**src/rtl/auc_host_seq.sv**
```systemverilog
// Host command sequencer in front of the arithmetic-unit controller: one command in, one AUC
// operation with timeout, one response out. Define AUC_HOST_SEQ_CYCCNT_EN to add the rsp_cyc latency output.
module auc_host_seq #(
  parameter int unsigned     WIDTH = 256,
  parameter int unsigned     TWID  = 20,
  parameter logic [TWID-1:0] TOUT  = 20'hFFFFF
) (
  input  logic             clk,
  input  logic             rst,
  input  logic             cmd_vld,
  output logic             cmd_rdy,
  input  logic [3:0]       cmd_mode,
  input  logic [WIDTH-1:0] cmd_dat,
  output logic             rsp_vld,
  input  logic             rsp_rdy,
  output logic [WIDTH-1:0] rsp_dat,
  output logic [1:0]       rsp_code,
`ifdef AUC_HOST_SEQ_CYCCNT_EN
  output logic [TWID-1:0]  rsp_cyc,
`endif
  output logic [WIDTH-1:0] auc_dat,
  output logic             auc_start,
  output logic [3:0]       auc_mode,
  input  logic [WIDTH-1:0] auc_rslt,
  input  logic [1:0]       auc_status
);

  typedef enum logic [2:0] {
    S_IDLE  = 3'd0,
    S_ISSUE = 3'd1,
    S_HOLD  = 3'd2,
    S_WAIT  = 3'd3,
    S_RESP  = 3'd4
  } state_e;

  localparam logic [1:0] ST_DONE  = 2'b10;
  localparam logic [1:0] ST_ERROR = 2'b11;
  localparam logic [1:0] RC_OK    = 2'b00;
  localparam logic [1:0] RC_ERR   = 2'b01;
  localparam logic [1:0] RC_TOUT  = 2'b10;
  localparam logic [TWID-1:0] TLAST = TOUT - TWID'(1);

  state_e           state_q, state_d;
  logic [TWID-1:0]  timer_q, timer_d;
  logic             cmd_rdy_q, cmd_rdy_d;
  logic             auc_start_q, auc_start_d;
  logic [3:0]       auc_mode_q, auc_mode_d;
  logic [WIDTH-1:0] auc_dat_q, auc_dat_d;
  logic             rsp_vld_q, rsp_vld_d;
  logic [WIDTH-1:0] rsp_dat_q, rsp_dat_d;
  logic [1:0]       rsp_code_q, rsp_code_d;
`ifdef AUC_HOST_SEQ_CYCCNT_EN
  logic [TWID-1:0]  rsp_cyc_q, rsp_cyc_d;
`endif

  always_comb begin
    state_d    = state_q;
    timer_d    = timer_q;
    auc_mode_d = auc_mode_q;
    auc_dat_d  = auc_dat_q;
    rsp_dat_d  = rsp_dat_q;
    rsp_code_d = rsp_code_q;
`ifdef AUC_HOST_SEQ_CYCCNT_EN
    rsp_cyc_d  = rsp_cyc_q;
`endif
    case (state_q)
      S_IDLE: begin
        if (cmd_vld && cmd_rdy_q) begin
          auc_mode_d = cmd_mode;
          auc_dat_d  = cmd_dat;
          state_d    = S_ISSUE;
        end
      end
      S_ISSUE: state_d = S_HOLD;
      S_HOLD: begin
        timer_d = '0;
        state_d = S_WAIT;
      end
      S_WAIT: begin
        timer_d = timer_q + TWID'(1);
`ifdef AUC_HOST_SEQ_CYCCNT_EN
        rsp_cyc_d = timer_q + TWID'(1);
`endif
        // A status pulse wins over a coincident expiry.
        if (auc_status == ST_DONE) begin
          rsp_dat_d  = auc_rslt;
          rsp_code_d = RC_OK;
          state_d    = S_RESP;
        end else if (auc_status == ST_ERROR) begin
          rsp_dat_d  = auc_rslt;
          rsp_code_d = RC_ERR;
          state_d    = S_RESP;
        end else if (timer_q == TLAST) begin
          rsp_dat_d  = '0;
          rsp_code_d = RC_TOUT;
          state_d    = S_RESP;
        end else begin
`ifdef AUC_HOST_SEQ_CYCCNT_EN
          rsp_cyc_d = rsp_cyc_q;
`endif
        end
      end
      S_RESP: begin
        if (rsp_vld_q && rsp_rdy) state_d = S_IDLE;
      end
      default: state_d = S_IDLE;
    endcase
    // Outputs are registered from the next state so they line up with the state they describe.
    cmd_rdy_d   = (state_d == S_IDLE);
    auc_start_d = (state_d == S_ISSUE);
    rsp_vld_d   = (state_d == S_RESP);
  end

  always_ff @(posedge clk or posedge rst) begin
    if (rst) begin
      state_q     <= S_IDLE;
      timer_q     <= '0;
      cmd_rdy_q   <= 1'b0;
      auc_start_q <= 1'b0;
      auc_mode_q  <= '0;
      auc_dat_q   <= '0;
      rsp_vld_q   <= 1'b0;
      rsp_dat_q   <= '0;
      rsp_code_q  <= '0;
`ifdef AUC_HOST_SEQ_CYCCNT_EN
      rsp_cyc_q   <= '0;
`endif
    end else begin
      state_q     <= state_d;
      timer_q     <= timer_d;
      cmd_rdy_q   <= cmd_rdy_d;
      auc_start_q <= auc_start_d;
      auc_mode_q  <= auc_mode_d;
      auc_dat_q   <= auc_dat_d;
      rsp_vld_q   <= rsp_vld_d;
      rsp_dat_q   <= rsp_dat_d;
      rsp_code_q  <= rsp_code_d;
`ifdef AUC_HOST_SEQ_CYCCNT_EN
      rsp_cyc_q   <= rsp_cyc_d;
`endif
    end
  end

  assign cmd_rdy   = cmd_rdy_q;
  assign auc_start = auc_start_q;
  assign auc_mode  = auc_mode_q;
  assign auc_dat   = auc_dat_q;
  assign rsp_vld   = rsp_vld_q;
  assign rsp_dat   = rsp_dat_q;
  assign rsp_code  = rsp_code_q;
`ifdef AUC_HOST_SEQ_CYCCNT_EN
  assign rsp_cyc   = rsp_cyc_q;
`endif

endmodule

```
**config.mk**
```make
export PLATFORM = ihp-sg13g2
export DESIGN_NAME = auc_host_seq
export DESIGN_NICKNAME = d
export VERILOG_FILES = /design/src/rtl/auc_host_seq.sv
export SDC_FILE = /design/constraint.sdc
export NUM_CORES = 1
export LEC_CHECK = 0
export BUFFER_PORTS_ARGS = -buffer_cell sg13g2_buf_2
export CORE_AREA = 20 20 335 338
export DETAILED_ROUTE_END_ITERATION = 10
export DIE_AREA = 0 0 355 358
export PLACE_DENSITY = 0.71
export REMOVE_ABC_BUFFERS = 1
export SLEW_MARGIN = 15
export SYNTH_ARGS = -nofsm -noshare
export SYNTH_HDL_FRONTEND = slang
export SYNTH_SLANG_ARGS = --single-unit
```
**constraint.sdc**
```tcl
create_clock -name clk -period 19.8 [get_ports clk]
set_input_delay 3.96 -clock clk [delete_from_list [all_inputs] [get_ports clk]]
set_output_delay 3.96 -clock clk [all_outputs]
set_load 0.01 [all_outputs]
```
==> metrics.txt, run 1 <==
outcome complete, but fails checks; failing checks max-fanout violations; Net Switching 0.00119 W; CTS tree done; Clock Sinks 543; vias per cell 6.17; Req. time, crit path 20.02 ns; final setup margin 13.71 ns; critical path class primary input to flop; RSZ-0062 raised after global routing false; largest net degree at the start of global routing 17; Buffers on Ports 1042; R2R Setup Slk 16.79 ns; Clock Path Buffers 3; Hold Path Depth 2; post-synthesis sequential area ratio 64.7%; final setup violation count 0; Clock Latency Late Sink 0.34 ns; Sw Ratio 26.1%; die area 0.127 mm2; min-delay src rsp_code[1]$_DFFE_PP0P_; via count 19185; Overflow after GRT 0; Syn Area/Cell 22.4 um2; Root Driver buf_16; nets@finish 3622; Slew headroom 78.5%; number of max-cap violations 0; Post-CTS Resized 0; top-area cell type share of the netlist area 64.7%; core area 0.0986 mm2; Most used DFF post-synth dfrbpq_1; Initial Util 41.7%; first-pass GRT wire length 180 mm; layout cell share with drive strength beyond 1 36.8%; Yosys reg bits 543; Synth Warn # 1; Total GRT Usage 13.0%; Metal4 WL post-DR 2.70 mm; reg2reg path depth 12; worst hold path type flop to flop; Metal2 WL 58.5 mm; DR WL/cell 42.5 um; # Post-CTS Setup Buffers 0; Pins Over Slew Limit 0; Yosys cell types 29; Startpoint Class primary input; Int Power 0.00336 W; Residual DRC 0; Tcrit/Tclk final 30.8%; crit path DAT 6.30 ns; Critical Path Max Stage Delay 0.37 ns; CTS Hold Bufs 0; routed wire length 132 mm; Area Overhead vs Synth 33.4%; combinational fraction of design power 26.1%; antenna violations before repair 0; crit end category flop; Die W 355 um; CP most frequent cell buf_1; area of placed instances 0.0505 mm2; most common cell in the synthesized netlist dfrbpq_1; Clock Pin Slew Worst Setup and Hold Paths 0.02 ns; clock group share of total power 23.1%; number of nets with antenna violations after routing 0; Tmin final 6.09 ns; top post-synthesis cells by area dfrbpq_1 65%, mux2_1 12%, a22oi_1 6.8%; Power Density 83.0 mW/mm2; Pre-antenna DRT Iters 4; die height 358 um; cell taking the most area after synthesis dfrbpq_1; pre-CTS setup slack 13.32 ns; DR WL Metal3 70.9 mm; tap cell count 0; Worst Hold Path EP rsp_code[1]$_DFFE_PP0P_; Netlist Area Pre-Place 0.0412 mm2; peak fanout along the critical path 8; skew final 0.0113 ns; Syn Inst Count 1837; Worst-Margin Slew 0.540 ns; CP max-delay cell nor4_2; number of global-route vias before repair 20381; I/O pin count 1043; Final Hold Vio Count 0; CP cell instances buf_2 -> nand2_1 -> nor4_2 -> buf_1 -> buf_1 -> buf_1 -> buf_1 -> buf_1 -> buf_1 -> mux2_1; row count 83; post-route setup TNS 0 ns; RR Endpoint rsp_dat[233]$_DFFE_PP0P_; cts bufs inserted 85; Synth top cells by count 543 x dfrbpq_1, 272 x o21ai_1, 265 x inv_1; antenna cells 0; Flop pwr share 50.8%; Fmax 0.164 GHz; gp weighted congestion 0.720; R2R Path Start timer_q[4]$_DFFE_PP0P_; Worst VDD drop 1360 uV; Static Leak 3210 nW; DR iter-0 viols 1011; max-fanout violation count 1; fin area 0.0549 mm2; DP Wirelength 112 mm; H-tree lvl count 4
cells by family after synthesis:
family                 synth area share, %
AO/OA/AOI/OAI                         13.5
buffers and inverters                 8.47
flip-flops                            64.7
multiplexers                          11.5
AND/OR/NAND/NOR                       1.90
state kept, by name, summed over array words and instances, names as in the netlist:
signal and count:
rsp_dat 256, auc_start 1, auc_mode 4, rsp_code 2, state_q 2, cmd_rdy 1
auc_dat 256, rsp_vld 1, timer_q 20
power by group through the flow:
| stage | combinational [W] | sequential, W | clock, W |
|---|---|---|---|
| after floorplan | 0.000738 | 0.00240 | 0 |
| after global placement | 0.00115 | 0.00230 | 0 |
| after detailed placement | 0.00118 | 0.00231 | 0 |
| after CTS | 0.00118 | 0.00231 | 0.00105 |
| after global routing | 0.00128 | 0.00235 | 0.00109 |
| final | 0.00119 | 0.00232 | 0.00105 |
worst max-delay path, delay by kind of cell:
family | cells | cell delay, ns
AND/OR/NAND/NOR | 2 | 0.44
buffers and inverters | 7 | 1.68
multiplexers | 1 | 0.21
worst max-delay path by stage:
stage	startpoint	to	slack, ns	cells past startpoint
2_1_floorplan	state_q[0]$_DFF_PP0_	rsp_code[0]$_DFFE_PP0P_	4.63	4
3_3_place_gp	cmd_vld	auc_dat[223]$_DFFE_PP0P_	13.44	10
3_5_place_dp	cmd_vld	auc_dat[187]$_DFFE_PP0P_	13.32	10
4_1_cts	cmd_vld	auc_dat[165]$_DFFE_PP0P_	13.72	10
5_1_grt	cmd_vld	auc_dat[184]$_DFFE_PP0P_	13.59	10
6_report	cmd_vld	auc_dat[187]$_DFFE_PP0P_	13.71	10
area by class of cell:
class | instances | area [um2]
sequential | 543 | 26600
multi-input combinational | 896 | 11100
clock inverter | 1 | 5.44
timing repair buffer | 1309 | 11400
inverter | 265 | 1440
clock buffer | 97 | 4400
fill | 5005 | 43700
metal layers:
layer | vias to the layer above | share of wire, % | global-route usage (%)
Metal5 | - | 0.14 | 0.0373
Metal4 | 8 | 2.0 | 0.243
Metal3 | 458 | 54 | 24.9
Metal2 | 9300 | 44 | 26.7
Metal1 | 9419 | - | -
through the flow:
stage / cells / power (W) / util, % / hold WS, ns
after floorplan: 1704 / 0.00314 / - / 0.262
after global placement: 3013 / 0.00346 / 51.2 / 0.277
after detailed placement: 3013 / 0.00349 / 51.2 / 0.283
after CTS: 3111 / 0.00454 / 55.7 / 0.295
after global routing: 3111 / 0.00471 / 55.7 / 0.305
final: 3111 / 0.00456 / 55.7 / 0.297
cells in the final DEF (no fill, tap or decap):
cell type  instances
nor3_1            10
buf_2           1042
buf_16            97
nor4_1             3
nor2b_1            1
a21o_1             9
and3_1             1
nand4_1            7
o21ai_1          272
dfrbpq_1         543
or2_1              1
nand2_1           18
a21oi_1           13
nand3b_1           4
nor4_2             4
and4_1             1
nor2_1             7
and2_1             6
buf_1            267
a21o_2             1
a22oi_1          259
nand3_1           11
mux2_1           261
nor3_2             1
nand2b_1           5
a221oi_1           1
inv_1            266
Power figures use the tool's default switching activity.
==> run 2: changes to the inputs <==
--- a/config.mk
+++ b/config.mk
@@ -5,11 +5,12 @@
 export SDC_FILE = /design/constraint.sdc
 export NUM_CORES = 1
 export LEC_CHECK = 0
+export ABC_AREA = 1
 export BUFFER_PORTS_ARGS = -buffer_cell sg13g2_buf_2
 export CORE_AREA = 20 20 335 338
 export DETAILED_ROUTE_END_ITERATION = 10
 export DIE_AREA = 0 0 355 358
-export PLACE_DENSITY = 0.71
+export PLACE_DENSITY = 0.7
 export REMOVE_ABC_BUFFERS = 1
 export SLEW_MARGIN = 15
 export SYNTH_ARGS = -nofsm -noshare
==> constraint.sdc (replaced) <==
create_clock -name clk -period 5.7 [get_ports clk]
set_input_delay 1.14 -clock clk [delete_from_list [all_inputs] [get_ports clk]]
set_output_delay 1.14 -clock clk [all_outputs]
set_load 0.01 [all_outputs]
==> run 2 against run 1 <==
Against the previous run: the flow still finishes with violations (max-fanout violations); combinational power increased to 3.5 times the previous value; register-to-register slack got worse by 13 ns; worst hold slack got worse by 0.0033 ns; count of clock-buffer cells in the layout unchanged; sequential share of layout area increased by 0.52 points; clock power increased to 3.5 times the previous value; first-iteration DRC count decreased by 12%; worst setup slack got worse by 11 ns; wire length increased by 2.4%; global-route usage increased by 0.36 points; largest cell class unchanged; highest routed layer unchanged.
==> metrics.txt, run 2 <==
Synth top cells by count 543 x dfrbpq_1, 284 x inv_1, 278 x o21ai_1; outcome complete, but fails checks; nets@finish 3630 (+0.22%); Critical Path Max Stage Delay 0.25 ns (-0.12 ns); Syn Inst Count 1838 (+0.054%); Synth Warn # 1 (unchanged); cell taking the most area after synthesis dfrbpq_1; Clock Sinks 543 (unchanged); vias per cell 5.83 (-5.5%); Req. time, crit path 5.90 ns (-14.12 ns); Flop pwr share 51.9% (+1.1 points); antenna violations before repair 3 (+3); post-synthesis sequential area ratio 65.8% (+1.2 points); number of max-cap violations 0 (unchanged); Initial Util 41.0% (-0.76 points); critical path depth 10 (unchanged); Syn Area/Cell 22.0 um2 (-1.9%); final setup margin 3.01 ns (-10.70 ns); via count 18174 (-5.3%); Pre-antenna DRT Iters 6 (+2); Yosys reg bits 543 (unchanged); Power Density 299 mW/mm2 (+260%); final setup violation count 0 (unchanged); Sw Ratio 25.5% (-0.65 points); Residual DRC 0 (unchanged); top post-synthesis cells by area dfrbpq_1 66%, mux2_1 12%, o21ai_1 6.2%; die height 358 um (unchanged); CP max-delay cell buf_1; Area Overhead vs Synth 34.5%; RSZ-0062 raised after global routing false; Netlist Area Pre-Place 0.0404 mm2 (-1.8%); Pins Over Slew Limit 0 (unchanged); peak fanout along the critical path 8 (unchanged); number of nets with antenna violations after routing 0 (unchanged); first-pass GRT wire length 182 mm (+0.82%); CTS tree done; CP most frequent cell buf_1; antenna cells 0 (unchanged); final core utilization 55.1% (-0.60 points); core area 0.0986 mm2 (unchanged); pre-CTS setup slack 2.71 ns (-10.61 ns); Worst-Margin Slew 0.266 ns (-0.274 ns); DR WL/cell 43.4 um (+2.2%); crit end category flop; CTS Hold Bufs 0 (unchanged); skew final 0.0145 ns (+0.00327 ns); cts bufs inserted 85 (unchanged); CP Buf/Inv Count 6 (-1); Final Hold Vio Count 0 (unchanged); die area 0.127 mm2 (unchanged); Fmax 0.372 GHz; fillers 5095 (+1.8%); Root Driver buf_16; Net Switching 0.00414 W (+250%); reg2reg path depth 14 (+2); crit-path leading delay family buffers and inverters; # Post-CTS Setup Buffers 0 (unchanged); Slew headroom 89.4% (+11 points); Yosys cell types 23 (-21%); row count 83 (unchanged); largest net degree at the start of global routing 17 (unchanged); I/O pin count 1043 (unchanged); Startpoint Class primary input; Tmin final 2.69 ns; Clock Latency Late Sink 0.34 ns (about the same); max-fanout violation count 1 (unchanged); DR iter-0 viols 890 (-12%); Clock Path Buffers 3 (unchanged); number of global-route vias before repair 19418 (-4.7%); commonest non-fill, non-tap cells in the layout 1042 x buf_2, 543 x dfrbpq_1, 285 x inv_1; Pwr Total 0.0162 W (+260%); commonest non-fill, non-tap cell in the layout buf_2; post-route setup TNS 0 ns (unchanged); most common cell in the synthesized netlist dfrbpq_1; DP Wirelength 117 mm (+4.2%); clock group share of total power 22.5% (-0.6 points); footprint of the multi-input gates 0.0104 mm2 (-5.8%); Buffers on Ports 1042 (unchanged); Die W 355 um (unchanged); top-area cell type share of the netlist area 65.8% (+1.2 points); Total GRT Usage 13.3% (+0.36 points); critical path class primary input to flop; tap cell count 0 (unchanged); Overflow after GRT 0 (unchanged); Worst VDD drop 6900 uV (+410%); Hold Path Depth 2 (unchanged); Post-CTS Resized 0 (unchanged); failing checks max-fanout violations; CP cell instances buf_2 -> nand2b_2 -> nand2_2 -> nor2_2 -> buf_1 -> buf_1 -> buf_1 -> buf_1 -> buf_1 -> o21ai_1; H-tree lvl count 4 (unchanged); routed wire length 135 mm (+2.4%); Clock Pin Slew Worst Setup and Hold Paths 0.02 ns (about the same); Tcrit/Tclk final 47.2%; Sequential Area 0.0266 mm2 (unchanged); Int Power 0.0121 W (+260%); combinational fraction of design power 25.6% (-0.5 points); Most used DFF post-synth dfrbpq_1; crit path DAT 2.89 ns (-3.41 ns); gp weighted congestion 0.728 (+1.1%); Static Leak 3220 nW (+0.48%); layout cell share with drive strength beyond 1 37.0% (+0.23 points); worst hold path type flop to flop
[run 2: changes by cell type after synthesis, sizes merged, moves of 4 or more]
cell	delta
buf	-14
nand2	+21
nand3	+260
nand3b	-4
a21oi	-6
o21ai	+6
a22oi	-259
a21o	-9
inv	+19
nor3	-7
nor4	-7
and2	-6
nor2	+15
[run 2: final timing paths]
| check | from | to | slack [ns] |
|---|---|---|---|
| worst max-delay path | auc_status[1] | rsp_dat[4]$_DFFE_PP0P_ | 3.01 |
| worst min-delay path | rsp_dat[6]$_DFFE_PP0P_ | rsp_dat[6]$_DFFE_PP0P_ | 0.29 |
| worst max register to register | timer_q[8]$_DFFE_PP0P_ | rsp_dat[4]$_DFFE_PP0P_ | 3.46 |
| worst min register to register | rsp_dat[6]$_DFFE_PP0P_ | rsp_dat[6]$_DFFE_PP0P_ | 0.29 |
| max in group asynchronous | rst | rsp_dat[83]$_DFFE_PP0P_ | 3.23 |
| min in group asynchronous | rst | rsp_dat[18]$_DFFE_PP0P_ | 1.27 |
[run 2: cell type report]
type                            count  share of cell area, %
Clock buffer                       97                   8.10
Sequential cell                   543                   49.0
Clock inverter                      1                 0.0100
Timing Repair Buffer             1302                   20.9
Inverter                          284                   2.85
Multi-Input combinational cell    892                   19.2
[run 2: logic make-up after synthesis]
group | synth area share, %
XOR/XNOR | 0.0359
multiplexers | 11.7
AND/OR/NAND/NOR | 7.66
AO/OA/AOI/OAI | 6.43
flip-flops | 65.8
buffers and inverters | 8.35
[run 2: power groups by stage]
stage / Clock, W / Combinational, W / Sequential, W
after detailed placement: 0 / 0.00415 / 0.00841
after CTS: 0.00366 / 0.00416 / 0.00841
final: 0.00365 / 0.00415 / 0.00843
after global placement: 0 / 0.00409 / 0.00839
after floorplan: 0 / 0.00231 / 0.00876
after global routing: 0.00379 / 0.00446 / 0.00854
[run 2: per-layer routing]
metal   share of wire (%)  up-vias  wire length [um]  track usage (%)
Metal5               0.15        -               203           0.0426
Metal4                1.7       12              2300            0.270
Metal3                 55      380             74700             26.2
Metal2                 43     8650             58300             26.7
Metal1                  -     9132                 -                -
[run 2: metrics by stage]
step	hold slack [ns]	cell area, um2	std cells
final	0.293	54300	3119
after global routing	0.310	54300	3119
after CTS	0.295	54300	3119
after detailed placement	0.288	49900	3021
after global placement	0.286	49900	3021
after floorplan	0.279	38600	1719
[run 2: worst register-to-register path: cells and delay by family (launching register included)]
| family | cells | stage delay (ns) |
|---|---|---|
| buf+inv | 5 | 1.11 |
| compound gates | 1 | 0.11 |
| simple gates | 8 | 0.69 |
| flops | 1 | 0.21 |
==> run 3: changes to the inputs <==
==> constraint.sdc (replaced) <==
create_clock -name clk -period 2.7 [get_ports clk]
set_input_delay 0.54 -clock clk [delete_from_list [all_inputs] [get_ports clk]]
set_output_delay 0.54 -clock clk [all_outputs]
set_load 0.01 [all_outputs]
==> run 3 against run 2 <==
Against the previous run: the run still ends with max-fanout violations unresolved; final cell count up 0.90%; sequential share of layout area down 0.34 points; non-clock buffer count up 28; worst hold slack worse by 0.0017 ns; flip-flop and latch count unchanged; critical path depth up 2; worst setup slack worse by 2.1 ns; critical path type is now flop to flop; highest routed layer unchanged; sequential power up 110%; power up 110%; utilization up 0.39 points; wire length up 0.34%.
==> metrics.txt, run 3 (synthesis gave the netlist of run 2 again) <==
DR WL/cell 43.2 um (-0.55%); CTS Hold Bufs 0 (unchanged); Pre-antenna DRT Iters 5 (-1); crit path DAT 1.98 ns (-0.91 ns); R2R Path Start timer_q[8]$_DFFE_PP0P_; Clock Sinks 543 (unchanged); tap cell count 0 (unchanged); antenna cells 0 (unchanged); via count 18573 (+2.2%); CTS tree done; skew final 0.0110 ns (-0.00351 ns); row count 83 (unchanged); fin area 0.0547 mm2 (+0.70%); min-delay src rsp_dat[15]$_DFFE_PP0P_; Static Leak 3220 nW (-0.14%); Power Density 628 mW/mm2 (+110%); Root Driver buf_16; Total GRT Usage 13.4% (+0.086 points); peak fanout along the critical path 8 (unchanged); Slew headroom 86.0% (-3.4 points); die height 358 um (unchanged); Residual DRC 0 (unchanged); Clock Latency Late Sink 0.34 ns (about the same); outcome complete, but fails checks; Post-CTS Resized 0 (unchanged); Area Overhead vs Synth 35.4%; Tcrit/Tclk final 65.7%; area of placed instances 0.0503 mm2 (+0.76%); Clock Pin Slew Worst Setup and Hold Paths 0.02 ns (about the same); Worst-Margin Slew 0.352 ns (+0.0859 ns); critical path class flop to flop; RSZ-0062 raised after global routing false; fillers 5059 (-0.71%); core area 0.0986 mm2 (unchanged); number of nets with antenna violations after routing 0 (unchanged); Initial Util 41.0% (unchanged); I/O pin count 1043 (unchanged); Pins Over Slew Limit 0 (unchanged); failing checks max-fanout violations; Startpoint Class flop; first-pass GRT wire length 183 mm (+0.99%); routed wire length 136 mm (+0.34%); vias per cell 5.90 (+1.3%); # Post-CTS Setup Buffers 0 (unchanged); gp weighted congestion 0.730 (+0.40%); H-tree lvl count 4 (unchanged); reg2reg path depth 12 (-2); largest net degree at the start of global routing 17 (unchanged); DP Wirelength 117 mm (+0.13%); final setup violation count 0 (unchanged); antenna violations before repair 4 (+1); final core utilization 55.5% (+0.39 points); layout cell share with drive strength beyond 1 37.6% (+0.59 points); nets@finish 3658 (+0.77%); number of global-route vias before repair 19902 (+2.5%); R2R Setup Slk 0.93 ns (-2.53 ns); Fmax 0.564 GHz; Overflow after GRT 0 (unchanged); Worst VDD drop 8430 uV (+22%); Final Hold Vio Count 0 (unchanged); die area 0.127 mm2 (unchanged); Req. time, crit path 2.91 ns (-2.99 ns); commonest non-fill, non-tap cell in the layout buf_2; pre-CTS setup slack 0.719 ns (-1.99 ns); CP Launch Point timer_q[8]$_DFFE_PP0P_; max-fanout violation count 1 (unchanged); DR iter-0 viols 874 (-1.8%); crit path to rsp_dat[185]$_DFFE_PP0P_; RR Endpoint rsp_dat[185]$_DFFE_PP0P_; Buffers on Ports 1042 (unchanged); Tmin final 1.77 ns; commonest non-fill, non-tap cells in the layout 1058 x buf_2, 543 x dfrbpq_1, 285 x inv_1; Die W 355 um (unchanged); Clock Path Buffers 3 (unchanged); number of max-cap violations 0 (unchanged); crit end category flop; final setup margin 0.927 ns (-2.08 ns); worst hold path type flop to flop; cts bufs inserted 85 (unchanged)
[run 3: worst max-delay path, cell delays in order (launching register included)]
cell and delay, ns:
dfrbpq_1 0.21, nand2_1 0.09, nor2_2 0.12, nand2_1 0.08
nor2_2 0.07, nand2_2 0.06, nand2b_2 0.04, nand2_2 0.07
nor2_2 0.28, buf_4 0.22, buf_1 0.14, buf_1 0.20
o21ai_1 0.09
[run 3: worst min path at each step]
stage                                     to  slack [ns]  depth (start not counted)
global route         rsp_dat[25]$_DFFE_PP0P_        0.30                          3
finish               rsp_dat[15]$_DFFE_PP0P_        0.29                          2
floorplan            timer_q[15]$_DFFE_PP0P_        0.28                          2
detailed placement  rsp_dat[186]$_DFFE_PP0P_        0.29                          2
CTS                 rsp_dat[148]$_DFFE_PP0P_        0.29                          3
global placement    rsp_dat[110]$_DFFE_PP0P_        0.29                          2
[run 3: area by class of cell]
type                       instances  area [um2]  share of cell area, %
inverter                         284        1550                   2.83
clock buffer                      97        4400                   8.04
clock inverter                     1        5.44                0.00995
multi-input combinational        892       10400                   19.1
timing repair buffer            1330       11700                   21.4
sequential                       543       26600                   48.6
[run 3: layer usage]
| metal | up-vias | track usage (%) | routed length (um) |
|---|---|---|---|
| Metal1 | 9187 | - | - |
| Metal2 | 8904 | 26.7 | 57700 |
| Metal3 | 450 | 26.3 | 74700 |
| Metal4 | 32 | 0.290 | 2830 |
| Metal5 | - | 0.192 | 729 |
[run 3: power breakdown]
part,total [W],internal (W),switching (W)
logic,0.00885,0.00417,0.00468
registers,0.0178,0.0162,0.00158
clock network,0.00771,0.00521,0.00250
total,0.0343,0.0256,0.00875
[run 3: metrics by stage]
stage               TNS [ns]  hold WS, ns  total power, W  cells
floorplan           -5830.58        0.279          0.0232   1719
global placement           0        0.287          0.0264   3049
detailed placement         0        0.289          0.0266   3049
CTS                        0        0.290          0.0343   3147
global route               0        0.300          0.0355   3147
finish                     0        0.292          0.0343   3147
